`config.mk`:
```
export PLATFORM = ihp-sg13g2
export DESIGN_NAME = poc_ctrl
export DESIGN_NICKNAME = d
export VERILOG_FILES = /design/src/rtl/poc_ctrl.sv
export SDC_FILE = /design/constraint.sdc
export NUM_CORES = 1
export LEC_CHECK = 0
export BUFFER_PORTS_ARGS = -buffer_cell sg13g2_buf_2
export CORE_MARGIN = 22
export CORE_UTILIZATION = 57
export DETAILED_ROUTE_END_ITERATION = 8
export PLACE_DENSITY = 0.79
export SYNTH_ARGS = -nofsm -noshare
export SYNTH_HDL_FRONTEND = slang
export SYNTH_SLANG_ARGS = --single-unit
```
`constraint.sdc`:
```
create_clock -name clk -period 2 [get_ports clk]
set_clock_uncertainty 0.05 [all_clocks]
set_input_delay 0.3 -clock clk [delete_from_list [all_inputs] [get_ports clk]]
set_output_delay 0.3 -clock clk [all_outputs]
set_load 0.03 [all_outputs]
```
`src/rtl/poc_ctrl.sv`:
```
// poc_ctrl: processor-side status/data registers plus the printer strobe engine.
// Optional STROBE abort with sticky SR6 error is enabled by defining POC_TIMEOUT_EN.
module poc_ctrl #(
    parameter int unsigned SETUP_CYCLES   = 4,
    parameter int unsigned TIMEOUT_CYCLES = 50000
) (
    input  logic       clk,
    input  logic       rst_n,
    input  logic       rw,
    input  logic [2:0] addr,
    input  logic       reg_in,
    input  logic [7:0] data_in,
    output logic       reg_out,
    output logic       irq,
    output logic [7:0] pd,
    output logic       tr,
    input  logic       rdy
);
    // state        | meaning
    // ST_IDLE      | no transfer in flight, SR7=1, waiting for a start write
    // ST_WAIT_RDY  | pd latched, waiting for the printer to report ready
    // ST_SETUP     | pd settling before the strobe, cnt counts down
    // ST_STROBE    | tr high, waiting for the printer to accept (rdy=0)
    // ST_WAIT_DONE | tr low, waiting for the printer to finish (rdy=1)
    typedef enum logic [2:0] {
        ST_IDLE      = 3'd0,
        ST_WAIT_RDY  = 3'd1,
        ST_SETUP     = 3'd2,
        ST_STROBE    = 3'd3,
        ST_WAIT_DONE = 3'd4
    } state_t;

    localparam logic [19:0] SETUP_LOAD   = 20'(SETUP_CYCLES - 1);
    localparam logic [19:0] TIMEOUT_LOAD = 20'(TIMEOUT_CYCLES - 1);

    state_t      state_q, state_d;
    logic [19:0] cnt_q, cnt_d;
    logic        sr0_q, sr0_d;
    logic        sr6_q, sr6_d;
    logic        sr7_q, sr7_d;
    logic [7:0]  br_q, br_d;
    logic [7:0]  pd_q, pd_d;
    logic        tr_q, tr_d;
    logic        irq_q, irq_d;
    logic        reg_out_q, reg_out_d;
    logic        start;
    logic        timeout;

    // SR7=1 only while idle, so the start test needs no state qualifier.
    assign start = rw && (addr == 3'd7) && !reg_in && sr7_q;

`ifdef POC_TIMEOUT_EN
    assign timeout = (state_q == ST_STROBE) && rdy && (cnt_q == '0);
`else
    assign timeout = 1'b0;
`endif

    always_ff @(posedge clk or negedge rst_n) begin
        if (!rst_n) begin
            state_q   <= ST_IDLE;
            cnt_q     <= '0;
            sr0_q     <= 1'b0;
            sr6_q     <= 1'b0;
            sr7_q     <= 1'b1;
            br_q      <= '0;
            pd_q      <= '0;
            tr_q      <= 1'b0;
            irq_q     <= 1'b1;
            reg_out_q <= 1'b0;
        end else begin
            state_q   <= state_d;
            cnt_q     <= cnt_d;
            sr0_q     <= sr0_d;
            sr6_q     <= sr6_d;
            sr7_q     <= sr7_d;
            br_q      <= br_d;
            pd_q      <= pd_d;
            tr_q      <= tr_d;
            irq_q     <= irq_d;
            reg_out_q <= reg_out_d;
        end
    end

    always_comb begin
        state_d = state_q;
        case (state_q)
            ST_IDLE:      if (start) state_d = ST_WAIT_RDY;
            ST_WAIT_RDY:  if (rdy) state_d = ST_SETUP;
            ST_SETUP:     if (cnt_q == '0) state_d = ST_STROBE;
            ST_STROBE: begin
                if (!rdy)         state_d = ST_WAIT_DONE;
                else if (timeout) state_d = ST_IDLE;
            end
            ST_WAIT_DONE: if (rdy) state_d = ST_IDLE;
            default:      state_d = ST_IDLE;
        endcase
    end

    always_comb begin
        cnt_d = cnt_q;
        sr0_d = sr0_q;
        sr6_d = sr6_q;
        sr7_d = sr7_q;
        br_d  = br_q;
        pd_d  = pd_q;
        tr_d  = tr_q;

        if (rw && (addr == 3'd0)) sr0_d = reg_in;
        if (rw && (addr == 3'd1)) br_d  = data_in;
`ifdef POC_TIMEOUT_EN
        if (rw && (addr == 3'd6) && !reg_in) sr6_d = 1'b0;
        if (timeout) sr6_d = 1'b1;
`else
        sr6_d = 1'b0;
`endif
        if (start) begin
            sr7_d = 1'b0;
            pd_d  = br_q;
        end

        case (state_q)
            ST_WAIT_RDY: if (rdy) cnt_d = SETUP_LOAD;
            ST_SETUP: begin
                if (cnt_q != '0) begin
                    cnt_d = cnt_q - 20'd1;
                end else begin
                    tr_d  = 1'b1;
                    cnt_d = TIMEOUT_LOAD;
                end
            end
            ST_STROBE: begin
                if (!rdy) begin
                    tr_d = 1'b0;
                end else if (timeout) begin
                    tr_d  = 1'b0;
                    sr7_d = 1'b1;
                end else if (cnt_q != '0) begin
`ifdef POC_TIMEOUT_EN
                    cnt_d = cnt_q - 20'd1;
`endif
                end
            end
            ST_WAIT_DONE: if (rdy) sr7_d = 1'b1;
            default: ;
        endcase

        case (addr)
            3'd0:    reg_out_d = sr0_q;
            3'd6:    reg_out_d = sr6_q;
            3'd7:    reg_out_d = sr7_q;
            default: reg_out_d = 1'b0;
        endcase
        irq_d = ~(sr0_q & sr7_q);
    end

    assign reg_out = reg_out_q;
    assign irq     = irq_q;
    assign pd      = pd_q;
    assign tr      = tr_q;
endmodule

```
### After elaboration in Yosys (flattened, before gate mapping)

Index checks and enable logic that the tools add are counted.

| cells by class | value |
|---|---|
| add/sub/neg operators | 1 |
| $mul | 0 |
| div/mod/pow operators | 0 |
| order comparisons | 0 |
| equality and inequality tests | 12 |
| shift-type cells | 0 |
| mux-type cells | 16 |
| bitwise operators | 2 |
| reductions and logical operators | 15 |

Operators with widths:

| kind | count |
|---|---|
| two-way mux 20 bit | 2 |
| one-hot mux 20 bit (2 select lines) | 1 |
| zero test 20 bit | 1 |
| nonzero test 20 bit | 1 |
| subtractor 20 x 1 -> 20 bit (second input constant) | 1 |
| two-way mux 3 bit | 5 |
| one-hot mux 3 bit (5 select lines) | 1 |
| != test 2 bit (second input constant) | 6 |
| equality test 3 x 1 -> 1 bit (second input constant) | 2 |
| equality test 3 x 2 -> 1 bit (second input constant) | 2 |
| equality test 3 bit (second input constant) | 2 |
| zero test 3 bit | 2 |
| logical AND 1 bit | 5 |
| two-way mux 1 bit | 5 |
| AND reduction 5 bit | 1 |
| one-hot mux 1 bit (2 select lines) | 2 |
| nonzero test 2 bit | 2 |
| AND reduction 3 bit | 1 |
| AND reduction 2 bit | 1 |
| AND 1 bit | 1 |
| zero test 1 bit | 1 |
| NOT 1 bit | 1 |

| storage, ports and cells | value |
|---|---|
| flip-flop bits (word level) | 44 |
| latch bits | 0 |
| memory bits (writable) | 0 |
| memory bits (read-only) | 0 |
| bits of input ports | 16 |
| output and inout bits | 11 |
| logic and storage cells | 55 |
| memories kept | 0 |

### Longest topological paths before layout

| depth | value |
|---|---|
| depth after elaboration | 7 |
| depth in mapped cells | 7 |
| gate-level depth less buffers | 5 |

### Worst setup path after synthesis

No wires, ideal clock.

| timing path | value |
|---|---|
| kind | register to register |
| start point | reg cnt_q[0] |
| end point | reg cnt_q[18] |
| setup time | 119 ps |
| data arrival time | 1253 ps |
| data required time | 1831 ps |
| setup slack | 578 ps |
| stages on the path, launching flop included | 7 |
| buffers on the path | 1 |
| clock period less this slack | 1422 ps |
| cells stage by stage | dfrbpq_1 -> or4_1 -> buf_4 -> nor4_2 -> nand3b_1 -> a21o_1 -> a21o_1 |

| on the way | value |
|---|---|
| cells in the longest elaborated chain, start to end | 3 |
| elaborated cells between the ends (all ways) | 4 |
| classes of those cells | add/sub (1); mux (2); reduce/logical (1) |

RTL lines:

| item | RTL line | RTL |
|---|---|---|
| from (decl) | 37 | `logic [19:0] cnt_q, cnt_d;` |
| from (signal assigned) | 72 | `cnt_q <= cnt_d;` |
| subtractor 20 x 1 -> 20 bit / nonzero test 20 bit (equally long branches) | - |  |
| two-way mux 20 bit (*) | 124 | `if (cnt_q != '0) begin` |
| one-hot mux 20 bit (2 select lines) (*) | 121 | `case (state_q)` |

Every way passes the cells marked *; elsewhere a longest branch is shown, timed or not.
A chain may end at the register's enable or synchronous reset.

### Worst setup path after layout

Same ends and word-level chain as after synthesis.

==> load_flow_metrics.sql <==
INSERT INTO impl_metrics (metric_group, metric, value, unit) VALUES
('outcome', 'run_status', 'completed', ''),
('setup_path', 'worst_setup_path_start_kind', 'register', ''),
('setup_path', 'worstPathArrival', '1.53', 'ns'),
('setup_path', 'r2r_cells', '5', ''),
('global_route', 'first_pass_grt_wire_length', '9.37', 'mm'),
('logic_synthesis', 'ys_ff_latch', '44', ''),
('drt', 'routedWlPerCell', '23.9', 'um'),
('sta', 'fin_worst_hold_slack', '0.191', 'ns'),
('setup_path', 'worstSetupEndpoint', 'cnt_q[18]$_DFFE_PN0P_', ''),
('power_and_ir_drop', 'design_power_total', '2.84', 'mW'),
('clocking', 'clkLatencyLatePin', '0.22', 'ns'),
('min_path', 'min_delay_path_class', 'primary input to register', ''),
('logic_synthesis', 'mappedNetlistArea', '3680', 'sq um'),
('finish', 'fin_nets', '259', ''),
('sta', 'finalHoldViolCount', '0', ''),
('sta', 'setup_viol', '0', ''),
('setup_path', 'crit_start', 'cnt_q[0]$_DFFE_PN0P_', ''),
('sta', 'max_fanout_violation_count', '0', ''),
('place', 'port_buffers', '26', ''),
('finish', 'multi_input_gate_area_in_the_final_layout', '1400', 'sq um'),
('power_and_ir_drop', 'power.leakage', '157', 'nW'),
('clocking', 'postCtsResizedCells', '0', ''),
('sta', 'timing.setup.tns', '0', 'ns'),
('logic_synthesis', 'postSynthNetCount', '212', ''),
('clocking', 'cts_hold_buffers', '0', ''),
('global_route', 'grt_max_degree', '9', ''),
('sta', 'post-route-worst-setup-slack', '0.532', 'ns'),
('place', 'gpl.final_weighted_congestion', '0.512', ''),
('sta', 'layout_min_cycle_time', '1.47', 'ns'),
('sta', 'timing_max_transition_violations_final', '0', ''),
('floorplan', 'design.portCount', '27', ''),
('clocking', 'cts_tree', 'done', ''),
('logic_synthesis', 'cell_types_with_the_largest_area_share_after_synthesis', 'dfrbpq_1, mux2_1, o21ai_1', ''),
('logic_synthesis', 'ys_types', '23', ''),
('clocking', 'h-tree-depth', '3', ''),
('drt', 'initialDrtViolationCount', '60', ''),
('setup_path', 'crit_required', '2.06', 'ns'),
('clocking', 'post_cts_setup_buffer_count', '0', ''),
('finish', 'areaGrowthSynthToFinish', '12.4', '%'),
('logic_synthesis', 'syn_area_per_cell', '18.8', 'sq um'),
('flow_run', 'maxCapViolCount', '0', ''),
('global_route', 'grt_antenna_before_repair', '0', ''),
('global_route', 'track_usage', '5.34', '%'),
('logic_synthesis', 'synth-xor-area-share', '0.394', '%'),
('floorplan', 'floorplan.initialDensity', '57.9', '%'),
('floorplan', 'placementRows', '21', ''),
('logic_synthesis', 'synth_warn', '1', ''),
('finish', 'fillCellCount', '330', ''),
('logic_synthesis', 'synth_comb_area_leader', 'simple AND/OR/NAND/NOR gates', ''),
('drt', 'route.vias.total', '1502', ''),
('power_and_ir_drop', 'power.density_cell_area', '687', 'nW/um^2'),
('setup_path', 'regToRegStartpoint', 'cnt_q[0]$_DFFE_PN0P_', ''),
('sta', 'fin_crit_sh', '73.4', '%'),
('finish', 'num_antenna_cells', '0', ''),
('finish', 'register_area', '2160', 'sq um'),
('clocking', 'cts_sinks', '44', ''),
('finish', 'layout-drive-gt1-share', '15.5', '%'),
('logic_synthesis', 'synth_cells', '196', ''),
('logic_synthesis', 'fraction_of_the_mapped_netlist_area_in_simple_logic_gates', '15.2', '%'),
('logic_synthesis', 'biggest_area_consumer_among_synthesized_cells', 'dfrbpq_1', ''),
('logic_synthesis', 'synth_sequential_area_ratio', '58.6', '%'),
('sta', 'slew_margin_rel', '87.4', '%'),
('drt', 'total_wire_length_after_detailed_routing', '5.86', 'mm'),
('drt', 'detail_route.drc_violations', '0', ''),
('drt', 'routed_via_density', '6.13', ''),
('logic_synthesis', 'yosys-mux-area-fraction', '8.38', '%'),
('sta', 'tightestPinTransition', '0.316', 'ns'),
('place', 'pre_cts_setup_slack', '0.534', 'ns'),
('min_path', 'hp-start', 'rdy', ''),
('floorplan', 'die-area', '15500', 'sq um'),
('floorplan', 'die_y', '124', 'um');
-- where the power goes --
| part | switching, mW | internal, mW |
|---|---|---|
| logic | 0.464 | 0.313 |
| registers | 0.136 | 1.57 |
| clock network | 0.190 | 0.171 |
-- layout by cell type (no fill, tap or decap), types with 2 or more instances in the layout --
cell type,n
or2_1,2
o21ai_1,28
nand2_1,20
a21oi_1,17
nor2_1,8
mux2_1,17
nand3_1,3
buf_1,15
buf_4,9
and2_1,2
nand3b_1,6
a22oi_1,2
inv_1,16
nand2b_1,4
buf_2,28
or4_1,3
nor3_1,8
nor4_1,3
dfrbpq_1,44
a21o_1,6
-- per-layer routing --
| layer | GRT usage (%) | wire (um) | share of wire, % |
|---|---|---|---|
| Metal4 | 0 | 98 | 1.7 |
| Metal3 | 8.09 | 2430 | 41 |
| Metal5 | 0 | 0 | 0 |
| Metal2 | 14.0 | 3330 | 57 |
-- worst max-delay path, cell delays in order, from the launching register on --
cell,delay (ns)
dfrbpq_1,0.23
or4_1,0.30
nor4_2,0.29
nand3b_1,0.22
a21o_1,0.16
a21o_1,0.11
-- worst min path at each step --
stage,to
detailed placement,irq$_DFF_PN1_
global route,state_q[2]$_DFFE_PN0P_
floorplan,irq$_DFF_PN1_
global placement,irq$_DFF_PN1_
finish,state_q[2]$_DFFE_PN0P_
CTS,state_q[2]$_DFFE_PN0P_
-- synth_stat cells (2+ instances only) --
master,count
nand2b_1,4
nand2_1,20
nand3_1,3
o21ai_1,28
inv_1,12
a21o_1,6
or2_1,2
dfrbpq_1,44
nand3b_1,6
a22oi_1,2
nor2_1,8
nor3_1,8
buf_1,6
mux2_1,17
or4_1,3
a21oi_1,17
nor4_1,3
and2_1,2
-- state kept, by name (all words and copies together), names as in the netlist --
register	count
state_q	3
tr	1
reg_out	1
br_q	8
sr0_q	1
cnt_q	20
pd	8
irq	1
sr7_q	1
-- per-stage QoR --
step | cell area (sq um) | std cells | utilization, %
2_1_floorplan | 3680 | 196 | -
3_3_place_gp | 3990 | 232 | 62.6
3_5_place_dp | 3990 | 232 | 62.6
4_1_cts | 4140 | 245 | 65.0
5_1_grt | 4140 | 245 | 65.0
6_report | 4140 | 245 | 65.0
-- cell families after synthesis --
kind of cell	after synthesis
xor+xnor	1
compound gates	54
flops	44
buf+inv	19
simple gates	61
mux	17
-- layout make-up --
class	count	area share, %
Sequential cell	44	52.1
Multi-Input combinational cell	133	33.9
Timing Repair Buffer	43	8.77
Clock buffer	9	3.16
Inverter	12	1.58
Clock inverter	4	0.526
No activity file was read; power rests on OpenSTA's default activity.
